[src/rtl/iiitb_uart_pkg.sv]
// Shared types and constants for the iiitb UART blocks.
// Holds the transmitter state encoding and the parity mode selectors.
package iiitb_uart_pkg;

    typedef enum logic [2:0] {
        ST_IDLE,
        ST_ALIGN,
        ST_START,
        ST_DATA,
        ST_PARITY,
        ST_STOP
    } tx_state_e;

    localparam int PAR_NONE = 0;
    localparam int PAR_EVEN = 1;
    localparam int PAR_ODD  = 2;

endpackage

[src/rtl/iiitb_edge_sync.sv]
// Multi-flop synchroniser for an asynchronous level plus a rising-edge detector.
// rise_tick is high for exactly one clk after each synchronised 0->1 transition.
module iiitb_edge_sync #(
    parameter int SYNC_STAGES = 2
) (
    input  logic clk,
    input  logic rst_n,
    input  logic async_in,
    output logic rise_tick
);

    logic [SYNC_STAGES-1:0] sync_q;
    logic [SYNC_STAGES-1:0] sync_d;
    logic                   last_q;
    logic                   last_d;

    always_comb begin
        sync_d = {sync_q[SYNC_STAGES-2:0], async_in};
        last_d = sync_q[SYNC_STAGES-1];
    end

    always_ff @(posedge clk or negedge rst_n) begin
        if (!rst_n) begin
            sync_q <= '0;
            last_q <= 1'b0;
        end else begin
            sync_q <= sync_d;
            last_q <= last_d;
        end
    end

    // Both terms are registered, so the tick carries no path from async_in.
    assign rise_tick = sync_q[SYNC_STAGES-1] & ~last_q;

endmodule

[src/rtl/iiitb_uart_tx.sv]
// UART transmitter: serialises latched bytes LSB-first (start, data, optional parity, stop)
// with every line level held from one baud tick to the next.
module iiitb_uart_tx
    import iiitb_uart_pkg::*;
#(
    parameter int DATA_BITS   = 8,
    parameter int STOP_BITS   = 1,
    parameter int PARITY      = 0,
    parameter int SYNC_STAGES = 2
) (
    input  logic                 clk,
    input  logic                 reset,
    input  logic                 baud_in,
    input  logic [DATA_BITS-1:0] tx_data,
    input  logic                 tx_valid,
    output logic                 tx_ready,
    output logic                 tx,
    output logic                 busy,
    output logic                 frame_done
);

    localparam int CNT_W = $clog2(DATA_BITS);

    tx_state_e              state_q, state_d;
    logic [DATA_BITS-1:0]   shift_q, shift_d;
    logic [CNT_W-1:0]       bit_cnt_q, bit_cnt_d;
    logic                   stop_cnt_q, stop_cnt_d;
    logic                   parity_q, parity_d;
    logic                   tx_q, tx_d;
    logic                   frame_done_q, frame_done_d;
    logic                   baud_tick;

    iiitb_edge_sync #(
        .SYNC_STAGES(SYNC_STAGES)
    ) u_baud_sync (
        .clk      (clk),
        .rst_n    (reset),
        .async_in (baud_in),
        .rise_tick(baud_tick)
    );

    always_comb begin
        state_d      = state_q;
        shift_d      = shift_q;
        bit_cnt_d    = bit_cnt_q;
        stop_cnt_d   = stop_cnt_q;
        parity_d     = parity_q;
        tx_d         = tx_q;
        frame_done_d = 1'b0;

        unique case (state_q)
            ST_IDLE: begin
                tx_d = 1'b1;
                if (tx_valid) begin
                    shift_d  = tx_data;
                    // Parity is fixed at handshake time from the byte being sent.
                    parity_d = (PARITY == PAR_ODD) ? ~(^tx_data) : (^tx_data);
                    state_d  = ST_ALIGN;
                end
            end
            ST_ALIGN: begin
                if (baud_tick) begin
                    tx_d    = 1'b0;
                    state_d = ST_START;
                end
            end
            ST_START: begin
                if (baud_tick) begin
                    tx_d      = shift_q[0];
                    bit_cnt_d = '0;
                    state_d   = ST_DATA;
                end
            end
            ST_DATA: begin
                if (baud_tick) begin
                    if (bit_cnt_q == CNT_W'(DATA_BITS - 1)) begin
                        if (PARITY != PAR_NONE) begin
                            tx_d    = parity_q;
                            state_d = ST_PARITY;
                        end else begin
                            tx_d       = 1'b1;
                            stop_cnt_d = 1'b0;
                            state_d    = ST_STOP;
                        end
                    end else begin
                        shift_d   = shift_q >> 1;
                        tx_d      = shift_q[1];
                        bit_cnt_d = bit_cnt_q + CNT_W'(1);
                    end
                end
            end
            ST_PARITY: begin
                if (baud_tick) begin
                    tx_d       = 1'b1;
                    stop_cnt_d = 1'b0;
                    state_d    = ST_STOP;
                end
            end
            ST_STOP: begin
                if (baud_tick) begin
                    if (stop_cnt_q == 1'(STOP_BITS - 1)) begin
                        frame_done_d = 1'b1;
                        state_d      = ST_IDLE;
                    end else begin
                        stop_cnt_d = stop_cnt_q + 1'b1;
                    end
                end
            end
            default: begin
                tx_d    = 1'b1;
                state_d = ST_IDLE;
            end
        endcase
    end

    always_ff @(posedge clk or negedge reset) begin
        if (!reset) begin
            state_q      <= ST_IDLE;
            shift_q      <= '0;
            bit_cnt_q    <= '0;
            stop_cnt_q   <= 1'b0;
            parity_q     <= 1'b0;
            tx_q         <= 1'b1;
            frame_done_q <= 1'b0;
        end else begin
            state_q      <= state_d;
            shift_q      <= shift_d;
            bit_cnt_q    <= bit_cnt_d;
            stop_cnt_q   <= stop_cnt_d;
            parity_q     <= parity_d;
            tx_q         <= tx_d;
            frame_done_q <= frame_done_d;
        end
    end

    assign tx         = tx_q;
    assign frame_done = frame_done_q;
    assign tx_ready   = (state_q == ST_IDLE);
    assign busy       = (state_q != ST_IDLE);

endmodule

[config.mk]
export PLATFORM = ihp-sg13g2
export DESIGN_NAME = iiitb_uart_tx
export DESIGN_NICKNAME = d
export VERILOG_FILES = /design/src/rtl/iiitb_uart_pkg.sv /design/src/rtl/iiitb_edge_sync.sv /design/src/rtl/iiitb_uart_tx.sv
export SDC_FILE = /design/constraint.sdc
export NUM_CORES = 1
export LEC_CHECK = 0
export ABC_AREA = 0
export BUFFER_PORTS_ARGS = -buffer_cell sg13g2_buf_4
export CORE_AREA = 20 20 83 86
export CTS_CLUSTER_SIZE = 7
export DETAILED_ROUTE_END_ITERATION = 6
export DIE_AREA = 0 0 103 106
export PLACE_DENSITY_LB_ADDON = 0.2
export RECOVER_POWER = 25
export SLEW_MARGIN = 20
export SYNTH_ARGS = -nofsm -noshare
export SYNTH_HDL_FRONTEND = slang
export SYNTH_SLANG_ARGS = --single-unit
[constraint.sdc]
create_clock -name clk -period 1.3 [get_ports clk]
set_input_delay 0.065 -clock clk [delete_from_list [all_inputs] [get_ports clk]]
set_output_delay 0.065 -clock clk [all_outputs]
set_load 0.02 [all_outputs]
======== Word level (Yosys, flattened, before mapping) ========
Cells that the tools add are included.
Widths: inputs -> output; s select.
cells by class
  $add $sub $neg .......................... 2
  equality and inequality tests ........... 15
  multiplexer cells ....................... 31
  bitwise operators ....................... 3
  reductions and logical operators ........ 10
operator list
  operator             number
  $mux 3               11
  $mux 8               3
  $ne 2x2->1 const B   9
  $pmux 3 s6           1
  $pmux 8 s2           1
  $mux 1               12
  $reduce_and 5->1     2
  $eq 3x3->1 const B   3
  $reduce_and 4->1     2
  $reduce_and 8->1     1
  $eq 3x2->1 const B   2
  $pmux 3 s2           1
  $reduce_bool 3->1    2
  $pmux 1 s5           1
  $reduce_bool 2->1    2
  $add 3x1->3 const B  1
  $eq 3x1->1 const B   1
  $logic_not 3->1      1
  $pmux 1 s3           1
  $not 1->1            2
  $add 1x1->1 const B  1
  $and 1x1->1          1
word-level totals
  register bits after elaboration ......... 20
  input bits .............................. 12
  output and inout bits ................... 4

======== Logic depth before layout (Yosys ltp) ========
Gate-level depths: netlist of the first run.
  depth after elaboration ................. 4
  gate-level depth with buffers ........... 6
  gate-level depth less buffers ........... 4

======== Hierarchy ========
Synthesis of the first run repeated with hierarchy kept, for this count alone.
unflattened totals
  cells, all modules ...................... 88
  area total of the unflattened synthesis .. 1779.8 um2
by module, submodules not included
  module           instances  cells an instance  area each (um2)  seq. area each (um2)
  iiitb_uart_tx    1          84                 1620.1           783.8
  iiitb_edge_sync  1          4                  159.7            147.0

======== Worst setup path before layout of the first run ========
OpenSTA, ideal clock, no wires.
  kind .................................... reg-to-reg
  start ................................... register state_q[2]
  end ..................................... register shift_q[7]
  library setup time ...................... 0.122 ns
  arrival ................................. 0.889 ns
  required time ........................... 1.178 ns
  setup slack ............................. 0.290 ns
  cell stages (with the launch flop) ...... 7
  period minus slack after synthesis ...... 1.010 ns
  cells stage by stage .................... dfrbpq_1 -> buf_16 -> nor3_2 -> nand2_1 -> o21ai_1 -> buf_4 -> mux2_1
on the way
  longest elaborated chain between the ends .. 3
ends and longest elaborated chain
  what                                                              line                  source
  start: declaration                                                iiitb_uart_tx.sv:24   tx_state_e state_q, state_d;
  start signal: assignment                                          iiitb_uart_tx.sv:126  state_q <= state_d;
  $logic_not 3->1 *                                                 -
  named net tx_ready                                                iiitb_uart_tx.sv:16   output logic tx_ready,
  $ne 2x2->1 (no line) / $reduce_bool 2->1 (equally long branches)  -
  $reduce_and 4->1 (no line)                                        -
  end signal: assignment                                            iiitb_uart_tx.sv:127  shift_q <= shift_d;
  end: declaration                                                  iiitb_uart_tx.sv:25   logic [DATA_BITS-1:0] shift_q, shift_d;
Mark *: on every way through the listed nets, which the timed path passes. The rest lies on a longest branch.
A chain may end at the register's enable or synchronous reset.

======== Final worst setup path of the first run ========
  start ................................... register state_q[0]
  end ..................................... register shift_q[4]
on the way
  longest elaborated chain between the ends .. 3
ends and longest elaborated chain
  what
  $eq 3x2->1 / $logic_not 3->1 (equally long branches)
  $ne 2x2->1 (no line) / $reduce_bool 2->1 (equally long branches)
  $reduce_and 4->1 (no line)
Several ways; a longest one is shown, not always the timed one.

==> impl_metrics.yaml, run 1 <==
route:
  vias_per_cell: 5.91
  wire_per_inst_um: 23.1
  drt_wl_total_um: 2500
  wl_metal2_um: 1380
  ant_nets: 0
  routed.top_layer: "Metal4"
  drc_errors: 0
  dr_total_vias: 638
  dr_wl_metal3_um: 1060
  drt_pre_antenna_iters: 4
  drt_iter0_drc: 40
  wl_metal4_um: 56
synth:
  syn_area_per_cell_um2: 20.8
  ys_ff_latch: 19
  syn_nets: 94
  synth-simple-area-share_pct: 12.2
  ys_seq_area_share_pct: 54.5
  synth_warnings: 1
  synthXorXnorAreaFrac_pct: 0
  syn_inst: 82
  ys_types: 23
  synth.mux.area_fraction_pct: 18.1
  synth_compound_area_share_pct: 9.67
  synth_area_um2: 1710
  synth_comb_area_leader: "multiplexers"
finish:
  drive_above_1_share_pct: 20.4
  final_common_cell: "dfrbpq_1"
  area_delta_synth_final_pct: 15.3
  antenna_cells: 0
  final_nets: 121
  fin_util_pct: 52.2
  finalInstanceArea_um2: 1970
  final_cell_mix: "dfrbpq_1 (19), mux2_1 (17), buf_4 (14)"
timing:
  maxSlewViolCount: 0
  hold-worst-slack_ps: 120
  finalSetupViolations: 0
  finalCriticalPeriod_ps: 1070
  max_freq_mhz: 934
  fin_worst_skew_ps: 6.79
  finalCritPeriodShare_pct: 82.4
  slew_headroom_pct: 91.1
  hold_violations: 0
  tightest_slew_ps: 224
  fin_setup_tns_ps: 0
  rsz0062_at_grt: "no"
  drv_fanout: 0
clocking:
  cts_tree: "done"
  cts_buffer_depth: 2
  htreeDepth: 2
  post_cts_resized: 0
  postCtsSetupRepairBufs: 0
  clkLatencyLatePin_ps: 190
  clock-sinks: 19
  worst_setup_hold_path_clk_slew_ps: 50
  numCtsBuffers: 5
  clockRootBuffer: "buf_2"
global_routing:
  grt_overflow_total: 0
  antenna_found_initial: 0
  grt_pass1_vias: 655
  grt_max_degree: 9
  track_usage_pct: 3.62
  grt_pass1_wl_um: 4100
power_and_ir_drop:
  power.switching_uw: 462
  total_power_mw: 1.97
  clkPwrFrac_pct: 10.2
  ir_drop_v: 0.00636
  power.internal_mw: 1.51
  power_per_cell_area_nw_per_um2: 1000
  seqPwrFrac_pct: 59.5
  leakagePower_nw: 125
  combPwrFrac_pct: 30.2
  power_switching_share_pct: 23.5
floorplan:
  io_pins: 16
  dieArea_um2: 10900
  core_area_um2: 3770
  die_h_um: 106
  die_w_um: 103
  start_util_pct: 45.2
  rows: 16
  taps: 0
placement:
  placed_area_um2: 1910
  place_hpwl_um: 1960
  io_buffers: 15
  gp_congestion: 0.487
outcome:
  outcome: "completed"
flow_run:
  cap_violations: 0
worst_setup_path:
  crit_type: "register to register"
  rrSetupSlack_ps: 230
  crit_path_start_kind: "register"
  worstPathRequired_ps: 1380
  crit_fanout: 8
  critPathCaptureType: "register"
  cp.arrival_ps: 1150
worst_hold_path:
  hold_class: "primary input to asynchronous set/reset pin"
[cells by family (layout without fill, tap and decap cells)]
family                 after synthesis  in the layout
AO/OA/AOI/OAI                       16             16
buffers and inverters                8             34
flip-flops                          19             19
multiplexers                        17             17
AND/OR/NAND/NOR                     22             22
[critical path: stages, from the launching register on]
cell and delay [ps]:
dfrbpq_1 260, nor3_2 140, nand2_1 90, o21ai_1 40
buf_1 220, mux2_1 210
[repair_timing]
item | 4_1_cts | 5_1_grt
hold endpoints to repair | 1 | 0
endpoints found under the setup margin | 0 | 0
hold buffers | 1 | 0
[worst paths after layout]
check,startpoint,to,cells after the start
min in group clk,tx_data[7],shift_q[7]$_DFFE_PN0P_,3
setup / recovery,state_q[0]$_DFFE_PN0P_,shift_q[4]$_DFFE_PN0P_,5
hold / removal,reset,shift_q[4]$_DFFE_PN0P_,1
hold reg to reg,u_baud_sync.sync_q[0]$_DFF_PN0_,u_baud_sync.sync_q[1]$_DFF_PN0_,0
setup reg to reg,state_q[0]$_DFFE_PN0P_,shift_q[4]$_DFFE_PN0P_,5
max in group asynchronous,reset,tx$_DFFE_PN1P_,2
[Yosys cell counts]
cell type	count	area share, %
dfrbpq_1	19	55
mux2_1	17	18
o21ai_1	6	3.2
a21oi_1	5	2.7
inv_1	5	1.6
nand2_1	4	1.7
nand2b_1	4	2.1
nor2_1	3	1.3
a21o_1	2	1.5
a221oi_1	2	1.7
nand3b_1	2	1.5
nor3_1	2	1.1
a22oi_1	1	0.64
and2_1	1	0.53
buf_1	1	0.43
buf_16	1	2.7
buf_4	1	0.85
nand2b_2	1	0.85
nand3_1	1	0.53
nor2_2	1	0.64
nor2b_1	1	0.53
nor3_2	1	0.96
or2_1	1	0.53
[state kept, by name (all words and copies together) (netlist names)]
register	count
frame_done	1
bit_cnt_q	3
tx	1
state_q	3
u_baud_sync.last_q	1
u_baud_sync.sync_q	2
shift_q	8
[metrics by stage]
step | setup WS, ps | cells
after detailed placement | 215 | 101
after global placement | 232 | 101
after global routing | 117 | 108
after floorplan | 290 | 82
after CTS | 203 | 108
final | 229 | 108
[power by group through the flow]
stage | clock network [mW] | logic [mW] | registers, mW
floorplan | 0 | 0.495 | 1.15
global placement | 0 | 0.586 | 1.18
detailed placement | 0 | 0.604 | 1.19
CTS | 0.209 | 0.602 | 1.18
global route | 0.231 | 0.657 | 1.19
finish | 0.202 | 0.596 | 1.17
[area by class of cell]
type | count | area [um^2]
clock buffer | 5 | 45.4
clock inverter | 1 | 5.44
fill | 209 | 1810
inverter | 5 | 27.2
multi-input combinational | 55 | 682
sequential | 19 | 931
timing repair buffer | 23 | 278
[metal layers]
metal	vias to the layer above	GRT usage, %
Metal5	-	0
Metal4	0	0
Metal3	14	5.20
Metal2	270	10.0
Metal1	354	-
Power figures use the tool's default switching activity.
==> run 2: changes to the inputs <==
Clock period 1.3 ns to 1 ns, I/O delays scaled along.
==> impl_metrics.yaml, run 2 (same netlist as run 1, synthesis figures left out) <==
outcome:
  outcome: "completed"
clocking:
  cts_buffer_depth: 2
  htreeDepth: 2
  clock-sinks: 19
  clkLatencyLatePin_ps: 190
  clockRootBuffer: "buf_2"
  cts_tree: "done"
  worst_setup_hold_path_clk_slew_ps: 60
  numCtsBuffers: 5
route:
  wl_metal2_um: 1440
  wl_metal4_um: 49
  ant_nets: 0
  dr_total_vias: 644
  drt_pre_antenna_iters: 3
  drt_wl_total_um: 2570
  vias_per_cell: 5.60
  drt_iter0_drc: 22
  dr_wl_metal3_um: 1080
  wire_per_inst_um: 22.4
  drc_errors: 0
timing:
  finalSetupViolations: 0
  fin_setup_tns_ps: 0
  slew_headroom_pct: 91.1
  fin_worst_skew_ps: 6.26
  finalCritPeriodShare_pct: 93.8
  rsz0062_at_grt: "yes"
  max_freq_mhz: 1070
  tightest_slew_ps: 224
  maxSlewViolCount: 0
  finalCriticalPeriod_ps: 938
  hold_violations: 0
  drv_fanout: 0
global_routing:
  grt_pass1_wl_um: 4320
  grt_overflow_total: 0
  grt_pass1_vias: 702
  grt_max_degree: 9
  track_usage_pct: 3.81
  antenna_found_initial: 0
placement:
  place_hpwl_um: 2000
  gp_congestion: 0.492
  dp.cells: 107
  io_buffers: 15
worst_setup_path:
  reg2reg_to: "shift_q[1]$_DFFE_PN0P_"
  worstPathRequired_ps: 1070
  endpoint: "shift_q[1]$_DFFE_PN0P_"
  max_stage_delay_ps: 210
  cp_cell_sequence: "buf_2 -> nor3_2 -> nand2_2 -> o21ai_1 -> buf_8 -> mux2_1"
  cp.arrival_ps: 1010
  critPathCaptureType: "register"
  rrSetupSlack_ps: 60
  crit_start: "state_q[2]$_DFFE_PN0P_"
  worstReg2RegStart: "state_q[2]$_DFFE_PN0P_"
  crit_path_start_kind: "register"
  crit_slowest_cell: "dfrbpq_2"
  ff2ff_path_depth: 6
  crit_fanout: 8
  crit_type: "register to register"
finish:
  regMostFlops: "shift_q"
  fin_util_pct: 54.6
  final_cell_mix: "mux2_1 (17), dfrbpq_1 (17), buf_4 (14)"
  antenna_cells: 0
  area_delta_synth_final_pct: 20.7
  largest_reg_flops: 8
  reg_top3: "shift_q x8, bit_cnt_q x3, state_q x3"
  final_nets: 128
  final_cells: 115
  drive_above_1_share_pct: 24.3
floorplan:
  dieArea_um2: 10900
  taps: 0
  die_h_um: 106
  core_area_um2: 3770
  die_w_um: 103
  rows: 16
  io_pins: 16
  start_util_pct: 45.2
power_and_ir_drop:
  ir_drop_v: 0.0103
  power_per_cell_area_nw_per_um2: 1300
  leakagePower_nw: 119
worst_hold_path:
  hold_class: "primary input to asynchronous set/reset pin"
flow_run:
  cap_violations: 0
## run 2: layout make-up
type                       instances  area [um^2]
clock buffer                       5         45.4
fill                             209         1710
multi-input combinational         55          686
inverter                           5         27.2
timing repair buffer              30          363
sequential                        19          934
clock inverter                     1         5.44
## run 2: worst min-delay path by stage
stage / to / slack [ps] / cells after the start / from
finish: shift_q[4]$_DFFE_PN0P_ / 110 / 1 / reset
global route: shift_q[4]$_DFFE_PN0P_ / 90 / 1 / reset
CTS: shift_q[2]$_DFFE_PN0P_ / 40 / 1 / reset
detailed placement: u_baud_sync.sync_q[0]$_DFF_PN0_ / 140 / 1 / baud_in
global placement: u_baud_sync.sync_q[0]$_DFF_PN0_ / 140 / 1 / baud_in
floorplan: u_baud_sync.sync_q[0]$_DFF_PN0_ / 80 / 0 / baud_in
## run 2: routing by layer
metal | vias to the layer above | GRT usage, % | share of wire [%]
Metal4 | 0 | 0 | 1.9
Metal5 | - | 0 | 0
Metal2 | 271 | 10.5 | 56
Metal3 | 4 | 5.53 | 42
Metal1 | 369 | - | -
## run 2: metrics by stage
| step | cell area [um^2] | setup WS, ps | total power [mW] | hold slack [ps] |
|---|---|---|---|---|
| 2_1_floorplan | 1710 | 11.9 | 2.15 | 82.2 |
| 3_3_place_gp | 1990 | 86.2 | 2.41 | 142 |
| 3_5_place_dp | 1990 | 50.1 | 2.43 | 142 |
| 4_1_cts | 2050 | 33.9 | 2.69 | 44.1 |
| 5_1_grt | 2060 | -23.4 | 2.83 | 86.1 |
| 6_report | 2060 | 62.2 | 2.67 | 113 |
## run 2: worst max-delay path, delay by kind of cell (launching register included)
kind / cells / cell delay (ps)
AO/OA/AOI/OAI: 1 / 70
buffers and inverters: 2 / 220
multiplexers: 1 / 150
AND/OR/NAND/NOR: 2 / 170
flip-flops: 1 / 210
## run 2: power breakdown
group	internal [mW]	total (mW)	switching, mW
clock network	0.102	0.257	0.154
logic	0.551	0.894	0.343
registers	1.40	1.52	0.120
total	2.05	2.67	0.618
## run 2: timing repair
item	4_1_cts	5_1_grt
setup buffers	0	1
hold buffers	1	0
endpoints found under the hold margin	1	0
gates resized for setup	0	3
endpoints found under the setup margin	0	8
==> run 3: changes to the inputs <==
Settings changed: CORE_AREA 20 20 83 86 to 18 18 81 84, DIE_AREA 0 0 103 106 to 0 0 99 102, SLEW_MARGIN 20 to 30.
==> impl_metrics.yaml, run 3 (same netlist as run 1, synthesis figures left out) <==
worst_setup_path:
  cp_top_family: "flip-flops"
  worstPathRequired_ps: 1080
  cp.arrival_ps: 1020
  crit_type: "register to register"
  crit_buf_inv: 1
  max_stage_delay_ps: 210
  cp_cell_sequence: "nand2b_2 -> nand2b_1 -> o21ai_1 -> buf_8 -> mux2_1"
  crit_fanout: 8
  crit_path_start_kind: "register"
  crit_slowest_cell: "dfrbpq_2"
  critPathCaptureType: "register"
timing:
  drv_fanout: 0
  finalSetupViolations: 0
  slew_headroom_pct: 91.1
  maxSlewViolCount: 0
  hold-worst-slack_ps: 115
  finalCriticalPeriod_ps: 939
  fin_setup_tns_ps: 0
  hold_violations: 0
  fin_worst_skew_ps: 5.32
  tightest_slew_ps: 223
  finalCritPeriodShare_pct: 93.9
  max_freq_mhz: 1060
finish:
  antenna_cells: 0
  final_cells: 115
  final_cell_mix: "mux2_1 (17), dfrbpq_1 (17), buf_4 (14)"
  regMostFlops: "shift_q"
  fill_cells: 233
  area_delta_synth_final_pct: 20.4
  reg_top3: "shift_q x8, bit_cnt_q x3, state_q x3"
  drive_above_1_share_pct: 22.6
  final_nets: 128
  largest_reg_flops: 8
floorplan:
  io_pins: 16
  taps: 0
  dieArea_um2: 10100
  start_util_pct: 42.6
  die_w_um: 99
  core_area_um2: 4010
  rows: 17
  die_h_um: 102
route:
  vias_per_cell: 5.72
  drt_pre_antenna_iters: 4
  drc_errors: 0
  drt_wl_total_um: 2590
  drt_iter0_drc: 48
  wire_per_inst_um: 22.5
  dr_total_vias: 658
  ant_nets: 0
clocking:
  cts_tree: "done"
  clockRootBuffer: "buf_2"
  htreeDepth: 2
  clkLatencyLatePin_ps: 190
  cts_buffer_depth: 2
  worst_setup_hold_path_clk_slew_ps: 60
  clock-sinks: 19
  numCtsBuffers: 5
global_routing:
  grt_pass1_vias: 709
  grt_overflow_total: 0
  grt_pass1_wl_um: 4280
  grt_max_degree: 9
  antenna_found_initial: 0
  track_usage_pct: 4.08
placement:
  dp.cells: 107
  place_hpwl_um: 2000
  gp_congestion: 0.472
  io_buffers: 15
power_and_ir_drop:
  ir_drop_v: 0.0200
  power_per_cell_area_nw_per_um2: 1300
  leakagePower_nw: 134
worst_hold_path:
  hold_class: "primary input to asynchronous set/reset pin"
flow_run:
  cap_violations: 0
outcome:
  outcome: "completed"
## run 3: changes by cell type in the layout (fill, tap and decap cells not counted)
cell and change:
buf_1 +1, buf_2 -1, nand2_1 +1, nand2_2 -1
## run 3: path summary, 6_finish.rpt
path,from,end,slack (ps),depth (start not counted)
worst min register to register,u_baud_sync.sync_q[0]$_DFF_PN0_,u_baud_sync.sync_q[1]$_DFF_PN0_,200,0
min in group clk,tx_data[7],shift_q[7]$_DFFE_PN0P_,120,3
max in group asynchronous,reset,u_baud_sync.last_q$_DFF_PN0_,580,2
worst min-delay path,reset,shift_q[4]$_DFFE_PN0P_,120,1
worst max-delay path,state_q[2]$_DFFE_PN0P_,shift_q[4]$_DFFE_PN0P_,60,5
worst max register to register,state_q[2]$_DFFE_PN0P_,shift_q[4]$_DFFE_PN0P_,60,5
## run 3: cell type report
type / count / area [um^2] / area share (%)
Sequential cell: 19 / 934 / 45.5
Multi-Input combinational cell: 55 / 682 / 33.2
Timing Repair Buffer: 30 / 361 / 17.6
Clock buffer: 5 / 45.4 / 2.21
Inverter: 5 / 27.2 / 1.32
Clock inverter: 1 / 5.44 / 0.265
## run 3: timing repair
action                                  CTS  global route
setup buffers                             0             1
endpoints found under the setup margin    0             8
resized for setup                         0             2
hold buffers                              1             0
hold endpoints to repair                  1             0
## run 3: report_power, final
group | switching, mW | internal (mW) | total (mW)
Clock | 0.158 | 0.102 | 0.261
Sequential | 0.126 | 1.40 | 1.53
Combinational | 0.341 | 0.552 | 0.893
Total | 0.625 | 2.05 | 2.68
## run 3: routing by layer
metal,wire length [um],GRT usage (%),vias to the layer above
Metal5,0,0,-
Metal4,52,0,0
Metal3,1130,6.32,7
Metal2,1400,10.4,283
Metal1,-,-,368
## run 3: metrics by stage
stage	total power, mW	setup slack (ps)	instance area (um^2)	utilization [%]
finish	2.68	60.5	2060	51.3
detailed placement	2.44	59.0	1980	49.5
global placement	2.41	76.3	1980	49.5
floorplan	2.15	11.9	1710	-
global route	2.84	-0.320	2060	51.3
CTS	2.70	36.4	2050	51.2
